[src/rtl/alu_pkg.sv]
// Shared types for the stream reduction ALU: operation select and FSM state encodings.
package alu_pkg;

   typedef enum logic [1:0] {
      OpAdd = 2'd0,
      OpMul = 2'd1,
      OpMax = 2'd2,
      OpXor = 2'd3
   } op_e;

   typedef enum logic [1:0] {
      StIdle = 2'd0,
      StRecv = 2'd1,
      StExec = 2'd2,
      StDone = 2'd3
   } state_e;

   function automatic int unsigned bytes_per_opnd(input int unsigned width);
      return width / 8;
   endfunction

endpackage

[src/rtl/stream_reduce_alu_if.sv]
// Control, byte-stream and result bundle between a reduction client and stream_reduce_alu.
interface stream_reduce_alu_if
   import alu_pkg::*;
#(
   parameter int unsigned datawidth_p = 32,
   parameter int unsigned lenwidth_p  = 16
);

   logic                   start_i;
   op_e                    op_i;
   logic [lenwidth_p-1:0]  len_i;
   logic                   valid_i;
   logic [7:0]             data_i;
   logic                   ready_o;
   logic                   busy_o;
   logic                   done_o;
   logic [datawidth_p-1:0] result_o;
   logic                   overflow_o;

   modport slave (
      input  start_i, op_i, len_i, valid_i, data_i,
      output ready_o, busy_o, done_o, result_o, overflow_o
   );

   modport master (
      output start_i, op_i, len_i, valid_i, data_i,
      input  ready_o, busy_o, done_o, result_o, overflow_o
   );

endinterface

[src/rtl/iter_mul.sv]
// Shift-add unsigned multiplier: one partial product per cycle, full 2W-bit product.
// The load cycle already folds in multiplier bit 0, so v_o pulses width_p cycles after v_i.
module iter_mul #(
   parameter int unsigned width_p = 32
) (
   input  logic                   clk_i,
   input  logic                   rst_ni,
   input  logic                   v_i,
   input  logic [width_p-1:0]     a_i,
   input  logic [width_p-1:0]     b_i,
   output logic                   ready_o,
   output logic                   v_o,
   output logic [2*width_p-1:0]   product_o
);

   localparam int unsigned PW   = 2 * width_p;
   localparam int unsigned CntW = $clog2(width_p + 1);

   logic [PW-1:0]      mcand_q, mcand_d;
   logic [PW-1:0]      prod_q, prod_d;
   logic [width_p-1:0] mplier_q, mplier_d;
   logic [CntW-1:0]    cnt_q, cnt_d;
   logic               busy_q, busy_d;
   logic               idle_q;
   logic               v_q, v_d;

   always_comb begin
      mcand_d  = mcand_q;
      mplier_d = mplier_q;
      prod_d   = prod_q;
      cnt_d    = cnt_q;
      busy_d   = busy_q;
      v_d      = 1'b0;
      if (busy_q) begin
         if (mplier_q[0]) prod_d = prod_q + mcand_q;
         mcand_d  = mcand_q << 1;
         mplier_d = mplier_q >> 1;
         cnt_d    = cnt_q + CntW'(1);
         if (cnt_q == CntW'(width_p - 1)) begin
            busy_d = 1'b0;
            v_d    = 1'b1;
         end
      end else if (v_i) begin
         prod_d   = b_i[0] ? PW'(a_i) : '0;
         mcand_d  = PW'(a_i) << 1;
         mplier_d = b_i >> 1;
         cnt_d    = CntW'(1);
         busy_d   = 1'b1;
      end
   end

   always_ff @(posedge clk_i or negedge rst_ni) begin
      if (!rst_ni) begin
         mcand_q  <= '0;
         mplier_q <= '0;
         prod_q   <= '0;
         cnt_q    <= '0;
         busy_q   <= 1'b0;
         idle_q   <= 1'b1;
         v_q      <= 1'b0;
      end else begin
         mcand_q  <= mcand_d;
         mplier_q <= mplier_d;
         prod_q   <= prod_d;
         cnt_q    <= cnt_d;
         busy_q   <= busy_d;
         idle_q   <= ~busy_d;
         v_q      <= v_d;
      end
   end

   assign ready_o   = idle_q;
   assign v_o       = v_q;
   assign product_o = prod_q;

endmodule

[src/rtl/stream_reduce_alu.sv]
// Multi-operand reduction unit: gathers MSB-first operand bytes and folds them with ADD/MUL/MAX/XOR.
// The multiplier is launched on the last byte handshake so a MUL step occupies exactly datawidth_p exec cycles.
module stream_reduce_alu
   import alu_pkg::*;
#(
   parameter int unsigned datawidth_p = 32,
   parameter int unsigned lenwidth_p  = 16
) (
   input logic                clk_i,
   input logic                rst_ni,
   stream_reduce_alu_if.slave bus
);

   localparam int unsigned W   = datawidth_p;
   localparam int unsigned L   = lenwidth_p;
   localparam int unsigned PW  = 2 * W;
   localparam int unsigned NB  = bytes_per_opnd(W);
   localparam int unsigned BcW = (NB > 1) ? $clog2(NB) : 1;

   state_e        state_q, state_d;
   logic          ready_q, ready_d;
   logic          busy_q, busy_d;
   logic          done_q, done_d;

   op_e           op_q, op_d;
   logic [L-1:0]  rem_q, rem_d;
   logic [BcW-1:0] bcnt_q, bcnt_d;
   logic [W-1:0]  opnd_q, opnd_d;
   logic [W-1:0]  acc_q, acc_d;
   logic          ovf_q, ovf_d;
   logic          first_q, first_d;

   logic          hs;
   logic          last_byte;
   logic [W-1:0]  opnd_shift;
   logic [W:0]    add_sum;
   logic          exec_done;
   logic          mul_v_i;
   logic          mul_ready;
   logic          mul_v;
   logic [PW-1:0] mul_prod;

   assign hs         = bus.valid_i & ready_q;
   assign last_byte  = (bcnt_q == BcW'(NB - 1));
   assign opnd_shift = W'({opnd_q, bus.data_i});
   assign add_sum    = {1'b0, acc_q} + {1'b0, opnd_q};
   assign mul_v_i    = hs & last_byte & (op_q == OpMul) & ~first_q & mul_ready;
   assign exec_done  = first_q | (op_q != OpMul) | mul_v;

   iter_mul #(.width_p(W)) u_iter_mul (
      .clk_i     (clk_i),
      .rst_ni    (rst_ni),
      .v_i       (mul_v_i),
      .a_i       (acc_q),
      .b_i       (opnd_shift),
      .ready_o   (mul_ready),
      .v_o       (mul_v),
      .product_o (mul_prod)
   );

   // FSM state and registered status outputs
   always_ff @(posedge clk_i or negedge rst_ni) begin
      if (!rst_ni) begin
         state_q <= StIdle;
         ready_q <= 1'b0;
         busy_q  <= 1'b0;
         done_q  <= 1'b0;
      end else begin
         state_q <= state_d;
         ready_q <= ready_d;
         busy_q  <= busy_d;
         done_q  <= done_d;
      end
   end

   always_comb begin
      state_d = state_q;
      case (state_q)
         StIdle: if (bus.start_i) state_d = (bus.len_i == '0) ? StDone : StRecv;
         StRecv: if (hs && last_byte) state_d = StExec;
         StExec: if (exec_done) state_d = (rem_q == L'(1)) ? StDone : StRecv;
         StDone: state_d = StIdle;
      endcase
   end

   always_comb begin
      ready_d = 1'b0;
      busy_d  = 1'b0;
      done_d  = 1'b0;
      ready_d = (state_d == StRecv);
      busy_d  = (state_d != StIdle);
      done_d  = (state_d == StDone);
   end

   // Operand shifter, counters, accumulator and sticky overflow
   always_comb begin
      op_d    = op_q;
      rem_d   = rem_q;
      bcnt_d  = bcnt_q;
      opnd_d  = opnd_q;
      acc_d   = acc_q;
      ovf_d   = ovf_q;
      first_d = first_q;
      case (state_q)
         StIdle: begin
            if (bus.start_i) begin
               op_d    = bus.op_i;
               rem_d   = bus.len_i;
               bcnt_d  = '0;
               opnd_d  = '0;
               acc_d   = '0;
               ovf_d   = 1'b0;
               first_d = 1'b1;
            end
         end
         StRecv: begin
            if (hs) begin
               opnd_d = opnd_shift;
               bcnt_d = last_byte ? '0 : bcnt_q + BcW'(1);
            end
         end
         StExec: begin
            if (exec_done) begin
               first_d = 1'b0;
               rem_d   = rem_q - L'(1);
               if (first_q) begin
                  acc_d = opnd_q;
               end else begin
                  case (op_q)
                     OpAdd: begin
                        acc_d = add_sum[W-1:0];
                        ovf_d = ovf_q | add_sum[W];
                     end
                     OpMul: begin
                        acc_d = mul_prod[W-1:0];
                        ovf_d = ovf_q | (|mul_prod[PW-1:W]);
                     end
                     OpMax:   acc_d = (opnd_q > acc_q) ? opnd_q : acc_q;
                     default: acc_d = acc_q ^ opnd_q;
                  endcase
               end
            end
         end
         StDone: begin
         end
      endcase
   end

   always_ff @(posedge clk_i or negedge rst_ni) begin
      if (!rst_ni) begin
         op_q    <= OpAdd;
         rem_q   <= '0;
         bcnt_q  <= '0;
         opnd_q  <= '0;
         acc_q   <= '0;
         ovf_q   <= 1'b0;
         first_q <= 1'b0;
      end else begin
         op_q    <= op_d;
         rem_q   <= rem_d;
         bcnt_q  <= bcnt_d;
         opnd_q  <= opnd_d;
         acc_q   <= acc_d;
         ovf_q   <= ovf_d;
         first_q <= first_d;
      end
   end

   assign bus.ready_o    = ready_q;
   assign bus.busy_o     = busy_q;
   assign bus.done_o     = done_q;
   assign bus.result_o   = acc_q;
   assign bus.overflow_o = ovf_q;

endmodule

[src/flat_wrapper.sv]
// flat-port wrapper written by rule: the top's interface ports become plain ports
module stream_reduce_alu_flat import alu_pkg::*;
#(
   parameter int unsigned datawidth_p = 32,
   parameter int unsigned lenwidth_p  = 16
)
  (clk_i, rst_ni, bus_start_i, bus_op_i, bus_len_i, bus_valid_i, bus_data_i, bus_ready_o, bus_busy_o, bus_done_o, bus_result_o, bus_overflow_o);
  stream_reduce_alu_if #(.datawidth_p(datawidth_p), .lenwidth_p(lenwidth_p)) bus_i ();
  input logic clk_i;
  input logic rst_ni;
  input wire logic [$bits(bus_i.start_i)-1:0] bus_start_i;
  input wire logic [$bits(bus_i.op_i)-1:0] bus_op_i;
  input wire logic [$bits(bus_i.len_i)-1:0] bus_len_i;
  input wire logic [$bits(bus_i.valid_i)-1:0] bus_valid_i;
  input wire logic [$bits(bus_i.data_i)-1:0] bus_data_i;
  output wire logic [$bits(bus_i.ready_o)-1:0] bus_ready_o;
  output wire logic [$bits(bus_i.busy_o)-1:0] bus_busy_o;
  output wire logic [$bits(bus_i.done_o)-1:0] bus_done_o;
  output wire logic [$bits(bus_i.result_o)-1:0] bus_result_o;
  output wire logic [$bits(bus_i.overflow_o)-1:0] bus_overflow_o;
  assign bus_i.start_i = bus_start_i;
  assign bus_i.op_i = bus_op_i;
  assign bus_i.len_i = bus_len_i;
  assign bus_i.valid_i = bus_valid_i;
  assign bus_i.data_i = bus_data_i;
  assign bus_ready_o = bus_i.ready_o;
  assign bus_busy_o = bus_i.busy_o;
  assign bus_done_o = bus_i.done_o;
  assign bus_result_o = bus_i.result_o;
  assign bus_overflow_o = bus_i.overflow_o;
  stream_reduce_alu #(.datawidth_p(datawidth_p), .lenwidth_p(lenwidth_p)) u_core (.clk_i(clk_i), .rst_ni(rst_ni), .bus(bus_i));
endmodule
[config.mk]
export PLATFORM = asap7
export DESIGN_NAME = stream_reduce_alu_flat
export DESIGN_NICKNAME = d
export VERILOG_FILES = /design/src/rtl/alu_pkg.sv /design/src/rtl/stream_reduce_alu_if.sv /design/src/rtl/iter_mul.sv /design/src/rtl/stream_reduce_alu.sv /design/src/flat_wrapper.sv
export SDC_FILE = /design/constraint.sdc
export NUM_CORES = 1
export LEC_CHECK = 0
export ABC_AREA = 1
export ABC_CLOCK_PERIOD_IN_PS = 935
export BUFFER_PORTS_ARGS = -buffer_cell BUFx4_ASAP7_75t_R
export CAP_MARGIN = 20
export CORE_MARGIN = 1.2
export CORE_UTILIZATION = 50
export CORNER = BC
export CTS_CLUSTER_SIZE = 25
export DETAILED_ROUTE_END_ITERATION = 8
export PLACE_DENSITY = 0.67
export SYNTH_ARGS = -nofsm -noshare
export SYNTH_HDL_FRONTEND = slang
export SYNTH_SLANG_ARGS = --single-unit
[constraint.sdc]
# times in ps, capacitances in fF
create_clock -name clk_i -period 935 [get_ports clk_i]
set_clock_uncertainty 15 [all_clocks]
set_input_delay 187 -clock clk_i [delete_from_list [all_inputs] [get_ports clk_i]]
set_output_delay 187 -clock clk_i [all_outputs]
set_load 10 [all_outputs]
==> results of run 1 <==
[power groups by stage]
| stage | Combinational, mW | Sequential, mW | Clock, mW |
|---|---|---|---|
| 2_1_floorplan | 1.26 | 0.522 | 0 |
| 3_3_place_gp | 1.41 | 0.557 | 0 |
| 3_5_place_dp | 1.42 | 0.559 | 0 |
| 4_1_cts | 1.42 | 0.552 | 0.343 |
| 5_1_grt | 1.50 | 0.559 | 0.355 |
| 6_report | 1.45 | 0.553 | 0.340 |
[cell usage after synthesis]
master       number
AND2x2          141
AND3x1           45
AND4x1           13
AND5x1            3
AO21x1          174
AO221x1           2
AO22x1          144
AO32x1            9
AOI211x1          3
AOI21x1         265
AOI221x1          1
AOI22x1          15
BUFx2            99
BUFx3             1
BUFx6f            1
DFFASRHQNx1     258
FAx1              1
INVx1           474
INVx2             1
INVx3             1
MAJx2            17
NAND2x1         286
NAND3x1          12
NOR2x1          274
NOR2x2            2
NOR3x1           20
OA211x2           1
OA21x2           65
OA22x2            6
OAI21x1         324
OAI22x1          12
OR2x2            25
OR4x1             8
OR5x1             1
TIEHIx1           1
XNOR2x2          67
XOR2x2           83
[worst max-delay path by stage]
stage | cells after the start | slack, ps | startpoint | endpoint
after floorplan | 8 | 552 | bus_valid_i | u_core.u_iter_mul.product_o[15]
after global placement | 9 | 415 | bus_start_i | u_core.bus.result_o[18]
after detailed placement | 9 | 410 | bus_start_i | u_core.bus.result_o[18]
after CTS | 9 | 480 | bus_start_i | u_core.bus.result_o[18]
after global routing | 9 | 473 | bus_start_i | u_core.bus.result_o[20]
final | 9 | 480 | bus_start_i | u_core.bus.result_o[23]
[sequential cells by signal, summed over array words and instances, names as in the netlist, 2 cells and up]
signal,cells
u_core.bus.result_o,32
u_core.u_iter_mul.cnt_q,6
u_core.opnd_q,32
u_core.bcnt_q,2
u_core.u_iter_mul.product_o,64
u_core.state_q,2
u_core.op_q,2
u_core.u_iter_mul.mplier_q,31
u_core.rem_q,16
u_core.u_iter_mul.mcand_q,63
[cell type report]
class                      instances  area [um^2]
fill                            3779          308
multi-input combinational       2019          218
sequential                       258         97.8
inverter                         476         20.9
tie                              258         11.3
timing repair buffer              82         8.54
tap                              241         7.03
clock buffer                      17         5.02
clock inverter                    13         1.60
[stage by stage]
step / util, % / total power, mW / instance area [um^2]
detailed placement: 53.5 / 1.98 / 363
finish: 54.6 / 2.34 / 371
global placement: 53.5 / 1.97 / 363
CTS: 54.5 / 2.32 / 370
global route: 54.6 / 2.41 / 371
floorplan: - / 1.78 / 356
[critical path, delay by kind of cell]
| kind | cells | cell delay (ps) |
|---|---|---|
| buf+inv | 5 | 204 |
| compound gates | 2 | 28 |
| simple gates | 2 | 59 |
[cell families (layout without fill, tap and decap cells)]
family          count (synthesis)  in the layout  synth area share (%)
compound gates               1021           1021                  33.8
simple gates                  830            830                  21.9
buf+inv                       577            588                  8.22
flops                         258            258                  28.4
xor+xnor                      150            150                  6.98
fa+ha+maj                      18             18                 0.707
other cells                     1            258                0.0127
[layer usage]
layer	vias up	track usage (%)	wire length [um]
M2	14800	29.6	3150
M4	147	2.14	884
M7	-	0	0
M3	1519	27.3	4520
M6	0	0	0
M1	9624	-	-
M5	0	1.73	199
==> impl_results.md, run 1 <==
- Outcome: complete, but fails checks
- Failing checks: slew limit
- CP Cell Sequence: BUFx4 -> AND3x1 -> INVx1 -> AND2x2 -> BUFx3 -> INVx1 -> BUFx3 -> AOI21x1 -> AOI21x1
- Max incr delay on CP: ~85 ps
- Cts bufs inserted: 17
- Sequential Power Share: a little under a quarter
- Number of gates resized after CTS: 0
- Crit end category: flop
- FMAX: between 2000 and 2500 MHz
- Switching Share: between 50% and 60%
- Syn Inst Count: 2855
- Vias in the first global route: between 20000 and 25000
- Yosys cell types: 37
- First-pass GRT wire length: 13.3 mm
- Core ar.: 679 um^2
- Commonest non-fill, non-tap cells in the layout: INVx1 (473), OAI21x1 (324), NAND2x1 (286)
- R2R Path End: u_core.bus.result_o[0]
- Startpoint types: input port
- Total GRT Usage: 12.6%
- Routed Antenna Nets: 0
- DR WL/cell: 2.60 um
- Most common cell after layout, fill and taps aside: INVx1
- Mean area per synthesized cell: 0.121 um^2
- Max Root-Sink Buffers: 3
- CTS sink cnt: about 260
- Final min period: 455 ps
- Clock share of power: 14.5%
- DR DRC count: 0
- Mapped Area: 345 um^2
- Total Wirelength: 8.76 mm
- Die area: 821 um^2
- Fin crit share: 48.6%
- Leakage: 210 nW
- Final Worst Setup Slack: 480 ps
- Post-synth top area share: 28.4%
- Initial drt markers: about 390
- Via/cell ratio: 7.76
- Fraction of layout cells with a size suffix above 1: 16.7%
- Setup slack, reg-to-reg: 490 ps
- FP Rows: 96
- Worst r2r src: u_core.op_q[0]
- # IOs: 66
- RSZ-0062 raised after global routing: false
- Pre-CTS WS: roughly 400 ps
- Final weighted congestion in routability-driven placement: around 0.65
- Yosys top cell by area: DFFASRHQNx1
- Internal power: 1.11 mW
- Logic pwr share: 61.8%
- CP required: 970 ps
- Critical Path Slowest Stage Cell: INVx1
- Final Hold Vio Count: 0
- CTS tree: built
- Placed Cells incl. Taps: 3332
- Post-Route Setup TNS: 0 ps
- CTS Root Cell: BUFx8
- Sequential fraction of the synthesis area: 28.4%
- Crit path max fanout: 31
- Hold WC Path Type: flop to flop
- P per Cell Area: 6320 nW/um^2
- Slew @ Worst Pin: 322 ps
- Max_slew headroom: -0.694%
- Synthesis-to-finish area growth: 7.54%
- #FFs+latches synth: between 200 and 300
- Chip height: 28.7 um
- Non-filler cells, final: 3364
- Via Count: 26100
- Layout net count: 3143
- GRT overflow: 0
- First-pass DRT Iterations: 4
- Warnings from Yosys: 1
- Hold endpoint: u_core.rem_q[13]
- Ant. Diodes: 0
- Die W: ~29 um
- Reg clk slew, reported paths: 14 ps
- # hold bufs at CTS: 0
- Max-cap violations: 0
- Peak VDD IR: about 2.9 mV
- Type of the worst setup path: input port to flop
- # setup viols final: 0
- Port bufs: 65
- DP HPWL: 6.86 mm
- Post-CTS Repair Setup Buffers: 0
- Starting Density: ~51%
- Htree depth: 1
- Critical Path AT: about 500 ps
- Worst Hold Slack: between 20 and 25 ps
- Hold path start: u_core.rem_q[13]
- Synth area leaders: DFFASRHQNx1 (28%), OAI21x1 (11%), AOI21x1 (9.0%), NAND2x1 (7.3%), NOR2x1 (7.0%)
- WHS Path Cells: 1
- Switching pwr: 1.23 mW
- R2R cell count: 9
- Clock latency at the later pin of the worst-skew pair: 73 ps
- Fin. max-slew vios: 7
- Largest net degree at the start of global routing: 104
Power figures use the tool's default switching activity.
==> inputs of run 2 (changes only) <==
- ABC_CLOCK_PERIOD_IN_PS: 935 -> 395
- PLACE_DENSITY: 0.67 -> 0.7
- clock period: 935 -> 395 ps (I/O delays scaled with it)
==> impl_results.md, run 2 (synthesized netlist as in run 1, its figures left out) <==
- Starting Density: 50.8% (unchanged)
- Port bufs: 65 (unchanged)
- Hold WC Path Type: input port to asynchronous set/reset pin
- Routed Antenna Nets: 0 (unchanged)
- Startpoint types: flop
- Ant. Diodes: 0 (unchanged)
- Crit path max fanout: 19 (-39%)
- Commonest non-fill, non-tap cells in the layout: INVx1 (473), OAI21x1 (324), NAND2x1 (286)
- Fin crit share: between 80% and 90%
- Layout net count: 3157 (+0.45%)
- Crit end category: flop
- First-pass GRT wire length: 13.1 mm (-1.0%)
- Post-CTS Repair Setup Buffers: 0 (unchanged)
- Core ar.: 679 um^2 (unchanged)
- First-pass DRT Iterations: 4 (unchanged)
- Htree depth: 1 (unchanged)
- Critical Path Slowest Stage Cell: DFFASRHQNx1
- FP Rows: 96 (unchanged)
- Final Cell Area: 372 um^2 (+0.47%)
- Max incr delay on CP: 53 ps (-32 ps)
- Synthesis-to-finish area growth: 8.05%
- Switching pwr: 2.89 mW (+130%)
- DP HPWL: 6.87 mm (about the same)
- Max-cap violations: 0 (unchanged)
- Peak VDD IR: 6.61 mV (+130%)
- GRT overflow: 0 (unchanged)
- Die W: 28.7 um (unchanged)
- Die area: 821 um^2 (unchanged)
- # setup viols final: 0 (unchanged)
- Final Hold Vio Count: 0 (unchanged)
- Most common cell after layout, fill and taps aside: INVx1
- M3 Wirelength: 4.39 mm (-2.9%)
- Max Root-Sink Buffers: 3 (unchanged)
- Total GRT Usage: 12.4% (-0.21 points)
- Total Wirelength: 8.65 mm (-1.2%)
- Fill cells: 3637 (-3.8%)
- Clock share of power: 14.8% (+0.3 points)
- CTS tree: built
- Worst Hold Slack: 1.03 ps (-22.8 ps)
- P per Cell Area: 14900 nW/um^2 (+140%)
- Reg area: 97.8 um^2 (unchanged)
- Initial drt markers: 441 (+13%)
- Logic pwr share: 61.7% (about the same)
- # IOs: 66 (unchanged)
- Slew @ Worst Pin: 246 ps (-76.7 ps)
- Pre-CTS WS: 56.6 ps (-354 ps)
- Switching Share: 52.2% (-0.49 points)
- Vias in the first global route: 23500 (-0.84%)
- Final min period: 343 ps
- Via Count: 26300 (+0.80%)
- RSZ-0062 raised after global routing: false
- CP Cell Sequence: XOR2x2 -> NOR2x1 -> NAND3x1 -> INVx1 -> NAND2x1 -> INVx1 -> NAND2x1 -> NOR2x1 -> INVx1 -> AOI21x1 -> NOR2x2 -> INVx3 -> OAI21x1
- FMAX: 2910 MHz
- Number of gates resized after CTS: 0 (unchanged)
- Clock latency at the later pin of the worst-skew pair: 68 ps (-6 ps)
- Total Power: 5.53 mW (+140%)
- CTS sink cnt: 258 (unchanged)
- Multi-input logic area: 218 um^2 (unchanged)
- Internal power: 2.65 mW (+140%)
- Type of the worst setup path: flop to flop
- Max_slew headroom: 23.3% (+24 points)
- Leakage: 212 nW (+0.77%)
- CP required: 430 ps (-540 ps)
- # hold bufs at CTS: 0 (unchanged)
- Outcome: finished clean
- DR WL/cell: 2.56 um (-1.6%)
- Critical Path AT: 379 ps (-111 ps)
- Reg clk slew, reported paths: 17 ps (+4 ps)
- CP dominant cell by count: INVx1
- Wl on M2: 3.08 mm (-2.3%)
- Via/cell ratio: 7.79 (+0.42%)
- Cts bufs inserted: 17 (unchanged)
- CTS Root Cell: BUFx8
- Post-Route Setup TNS: 0 ps (unchanged)
- Fraction of layout cells with a size suffix above 1: 17.1% (+0.35 points)
- Sequential Power Share: 23.5% (about the same)
- Chip height: 28.7 um (unchanged)
- DR DRC count: 0 (unchanged)
- Largest net degree at the start of global routing: 120 (+15%)
- Largest register FFs: 64 (unchanged)
- Area after DPL: 365 um^2 (+0.51%)
- DR WL M4: 985 um (+11%)
- Final weighted congestion in routability-driven placement: 0.641 (-1.5%)
- Fin. max-slew vios: 0 (-7)
- Final Worst Setup Slack: 51.5 ps (-429 ps)
==> run 2: metrics by stage <==
step | cells | utilization (%)
after floorplan | 3112 | -
after detailed placement | 3348 | 53.8
after global placement | 3348 | 53.8
after CTS | 3377 | 54.8
after global routing | 3377 | 54.8
final | 3377 | 54.8
==> run 2: critical path, delay by kind of cell (launching register included) <==
kind | cells | cell delay, ps
simple gates | 6 | 119
buf+inv | 4 | 62
flops | 1 | 53
xor+xnor | 1 | 38
compound gates | 2 | 28
==> run 2: power by group through the flow <==
stage / clock network, mW / registers [mW] / logic [mW]
2_1_floorplan: 0 / 1.24 / 2.98
3_3_place_gp: 0 / 1.31 / 3.35
6_report: 0.818 / 1.30 / 3.42
4_1_cts: 0.822 / 1.30 / 3.38
3_5_place_dp: 0 / 1.31 / 3.37
5_1_grt: 0.849 / 1.31 / 3.53
==> run 2: layer usage <==
metal	up-vias	global-route usage, %	share of wire (%)
M7	-	0	0
M6	0	0	0
M5	0	1.96	2.2
M4	153	2.11	11
M3	1692	26.1	51
M2	14800	29.8	36
M1	9651	-	-
==> run 2: worst paths after layout <==
kind / start / to / slack [ps] / cells past startpoint
max: u_core.bus.result_o[31] / u_core.bus.result_o[16] / 52 / 13
min: rst_ni / u_core.u_iter_mul.mcand_q[34] / 1 / 1
max reg2reg: u_core.bus.result_o[31] / u_core.bus.result_o[16] / 52 / 13
min reg2reg: u_core.bus.overflow_o / u_core.bus.overflow_o / 27 / 1
max in group asynchronous: rst_ni / u_core.u_iter_mul.mplier_q[10] / 246 / 2
min in group clk_i: bus_data_i[1] / u_core.opnd_q[1] / 14 / 2
==> run 2: layout make-up <==
type	instances	share of cell area (%)
Tie cell	258	3.03
Sequential cell	258	26.3
Multi-Input combinational cell	2019	58.7
Inverter	476	5.61
Clock buffer	20	1.49
Timing Repair Buffer	96	2.64
Clock inverter	9	0.407
Tap cell	241	1.89
==> inputs of run 3 (changes only) <==
- ABC_AREA: 1 -> default
==> impl_results.md, run 3 <==
- Critical Path AT: 414 ps (+36 ps)
- # setup viols final: 0 (unchanged)
- Hold WC Path Type: input port to asynchronous set/reset pin
- CP required: 432 ps (+2 ps)
- Synthesis-to-finish area growth: 6.61%
- Mean area per synthesized cell: 0.131 um^2 (+8.8%)
- Most common cell in the netlist: DFFASRHQNx1
- CP dominant cell by count: AO21x1
- Via/cell ratio: 8.30 (+6.6%)
- Port bufs: 65 (unchanged)
- Commonest non-fill, non-tap cells in the layout: DFFASRHQNx1 (258), TIEHIx1 (258), AO21x1 (223)
- Cts bufs inserted: 17 (unchanged)
- Starting Density: 50.9% (+0.16 points)
- Wl on M2: 2.88 mm (-6.4%)
- Yosys top cell by area: DFFASRHQNx1
- Leakage: 210 nW (-1.1%)
- Clock latency at the later pin of the worst-skew pair: 70 ps (+3 ps)
- Fin. max-slew vios: 0 (unchanged)
- Crit end category: flop
- Layout net count: 2697 (-15%)
- Asr flop ratio synth: 100% (unchanged)
- Vias in the first global route: 21300 (-9.5%)
- CTS Root Cell: BUFx8
- Synth top cells by count: DFFASRHQNx1 (258), AO21x1 (224), INVx1 (204), BUFx2 (187), NAND2x1 (163)
- Initial drt markers: 577 (+31%)
- Fin crit share: 95.5% (+8.5 points)
- Syn Inst Count: 2477 (-13%)
- Final Worst Setup Slack: 17.9 ps (-33.6 ps)
- # IOs: 66 (unchanged)
- Yosys cell types: 46 (+24%)
- Number of gates resized after CTS: 0 (unchanged)
- Htree depth: 1 (unchanged)
- Routed Antenna Nets: 0 (unchanged)
- Chip height: 27.9 um (-2.6%)
- Final Hold Vio Count: 0 (unchanged)
- Startpoint types: flop
- Reg clk slew, reported paths: 15 ps (-2 ps)
- Post-synth top area share: 30.1% (+1.7 points)
- Largest register FFs: 64 (unchanged)
- Critical Path Slowest Stage Cell: DFFASRHQNx1
- Reg area: 97.8 um^2 (unchanged)
- DR DRC count: 0 (unchanged)
- Final min period: 377 ps (+33.6 ps)
- DP HPWL: 5.91 mm (-14%)
- RSZ-0062 raised after global routing: false
- Fraction of layout cells with a size suffix above 1: 37.4% (+20 points)
- Max incr delay on CP: 57 ps (+3 ps)
- Via Count: 24100 (-8.2%)
- Die W: 27.9 um (-2.6%)
- Slew @ Worst Pin: 262 ps (+16.1 ps)
- Multi-input logic area: 203 um^2 (-7.0%)
- Mapped Area: 325 um^2 (-5.6%)
- Max-cap violations: 0 (unchanged)
- FMAX: 2650 MHz (-8.9%)
- FP Rows: 93 (-3.1%)
- M3 Wirelength: 3.97 mm (-9.5%)
- Post-CTS Repair Setup Buffers: 0 (unchanged)
- CTS sink cnt: 258 (unchanged)
- #FFs+latches synth: 258 (unchanged)
- DR WL M4: 821 um (-17%)
- Core ar.: 639 um^2 (-5.9%)
- Die area: 779 um^2 (-5.2%)
- P per Cell Area: 25400 nW/um^2 (+71%)
- Total GRT Usage: 11.9% (-0.50 points)
- CP Cell Sequence: NOR2x1 -> FAx1 -> MAJx2 -> OA221x2 -> OR4x1 -> AND2x2 -> OR5x1 -> AO21x1 -> OA21x2 -> OAI21x1 -> AO21x1 -> XNOR2x2 -> OAI22x1
- Sequential fraction of the synthesis area: 30.1% (+1.7 points)
- Peak VDD IR: 7.74 mV (+17%)
- # hold bufs at CTS: 0 (unchanged)
- Pre-CTS WS: 25.0 ps (-31.6 ps)
- Most used DFF post-synth: DFFASRHQNx1
- Max Root-Sink Buffers: 3 (unchanged)
- Type of the worst setup path: flop to flop
- Warnings from Yosys: 1 (unchanged)
- Ant. Diodes: 0 (unchanged)
- Total Wirelength: 7.88 mm (-8.9%)
- DR WL/cell: 2.71 um (+5.7%)
- Synth area leaders: DFFASRHQNx1 (30%), AO21x1 (6.0%), XNOR2x2 (5.6%), OAI21x1 (4.8%), XOR2x2 (4.7%)
- Outcome: finished clean
- First-pass DRT Iterations: 6 (+2)
- First-pass GRT wire length: 11.8 mm (-9.8%)
- GRT overflow: 0 (unchanged)
- Final weighted congestion in routability-driven placement: 0.636 (-0.73%)
- Post-Route Setup TNS: 0 ps (unchanged)
- Largest net degree at the start of global routing: 91 (-24%)
- Crit path max fanout: 5 (-14)
- CTS tree: built
- Max_slew headroom: 18.2% (-5.0 points)
- Fill cells: 3317 (-8.8%)
[run 3: cell count changes after synthesis, sizes merged, moves of 50 or more]
cell   before  now
BUF       101  203
OR2        25  107
MAJ        17  116
AOI21     265   56
AO22      144   41
INV       476  207
OAI21     324  133
OR3         0   67
NOR2      276   44
OA211       1  107
NAND2     286  163
AO21      174  224
OA21       65  119
[run 3: path summary, 6_finish.rpt]
check	start	end	slack, ps	depth (start not counted)
worst max register to register	u_core.u_iter_mul.product_o[1]	u_core.u_iter_mul.product_o[61]	18	13
max in group asynchronous	rst_ni	u_core.u_iter_mul.product_o[37]	223	2
worst max-delay path	u_core.u_iter_mul.product_o[1]	u_core.u_iter_mul.product_o[61]	18	13
min in group clk_i	bus_len_i[12]	u_core.rem_q[12]	13	3
worst min-delay path	rst_ni	u_core.u_iter_mul.mcand_q[28]	8	1
worst min register to register	u_core.u_iter_mul.mplier_q[4]	u_core.u_iter_mul.mplier_q[3]	24	1
[run 3: layer usage]
| layer | vias up | track usage, % | share of wire [%] |
|---|---|---|---|
| M7 | - | 0 | 0 |
| M6 | 0 | 0 | 0 |
| M5 | 0 | 1.82 | 2.6 |
| M4 | 162 | 1.66 | 10 |
| M3 | 1554 | 25.3 | 50 |
| M2 | 13700 | 28.8 | 37 |
| M1 | 8708 | - | - |
[run 3: stage by stage]
step	hold slack [ps]	power, mW	utilization, %	cells	area (um^2)
after detailed placement	24.0	7.93	53.2	2880	340
after global placement	23.2	7.87	53.2	2880	340
after floorplan	22.2	7.33	-	2734	336
final	7.70	8.79	54.3	2909	347
after global routing	9.11	9.04	54.3	2909	347
after CTS	7.28	8.74	54.3	2909	347
[run 3: power by group]
group / leakage (nW) / total, mW / switching, mW / internal (mW)
sequential: 28.8 / 2.25 / 0.790 / 1.46
combinational: 175 / 5.73 / 2.79 / 2.94
clock: 6.35 / 0.814 / 0.385 / 0.429
[run 3: final cells by class]
cell class                 count  share of cell area, %
multi-input combinational   1808                   58.6
sequential                   258                   28.2
timing repair buffer         116                   3.41
tie                          258                   3.25
inverter                     207                   2.63
tap                          233                   1.96
clock buffer                  23                   1.71
clock inverter                 6                  0.257
[run 3: logic make-up after synthesis]
logic type      share of synthesized area, %
compound gates                          28.5
xor+xnor                                10.4
buf+inv                                 7.48
flops                                   30.1
other cells                           0.0135
simple gates                            18.8
fa+ha+maj                               4.74
[run 3: worst max-delay path, delay by kind of cell (launching register included)]
| family | cells | cell delay [ps] |
|---|---|---|
| AOI/OAI and AO/OA | 6 | 113 |
| xor gates and xnor gates | 1 | 26 |
| adders and majority gates | 2 | 49 |
| DFF | 1 | 57 |
| and+or+nand+nor | 4 | 97 |
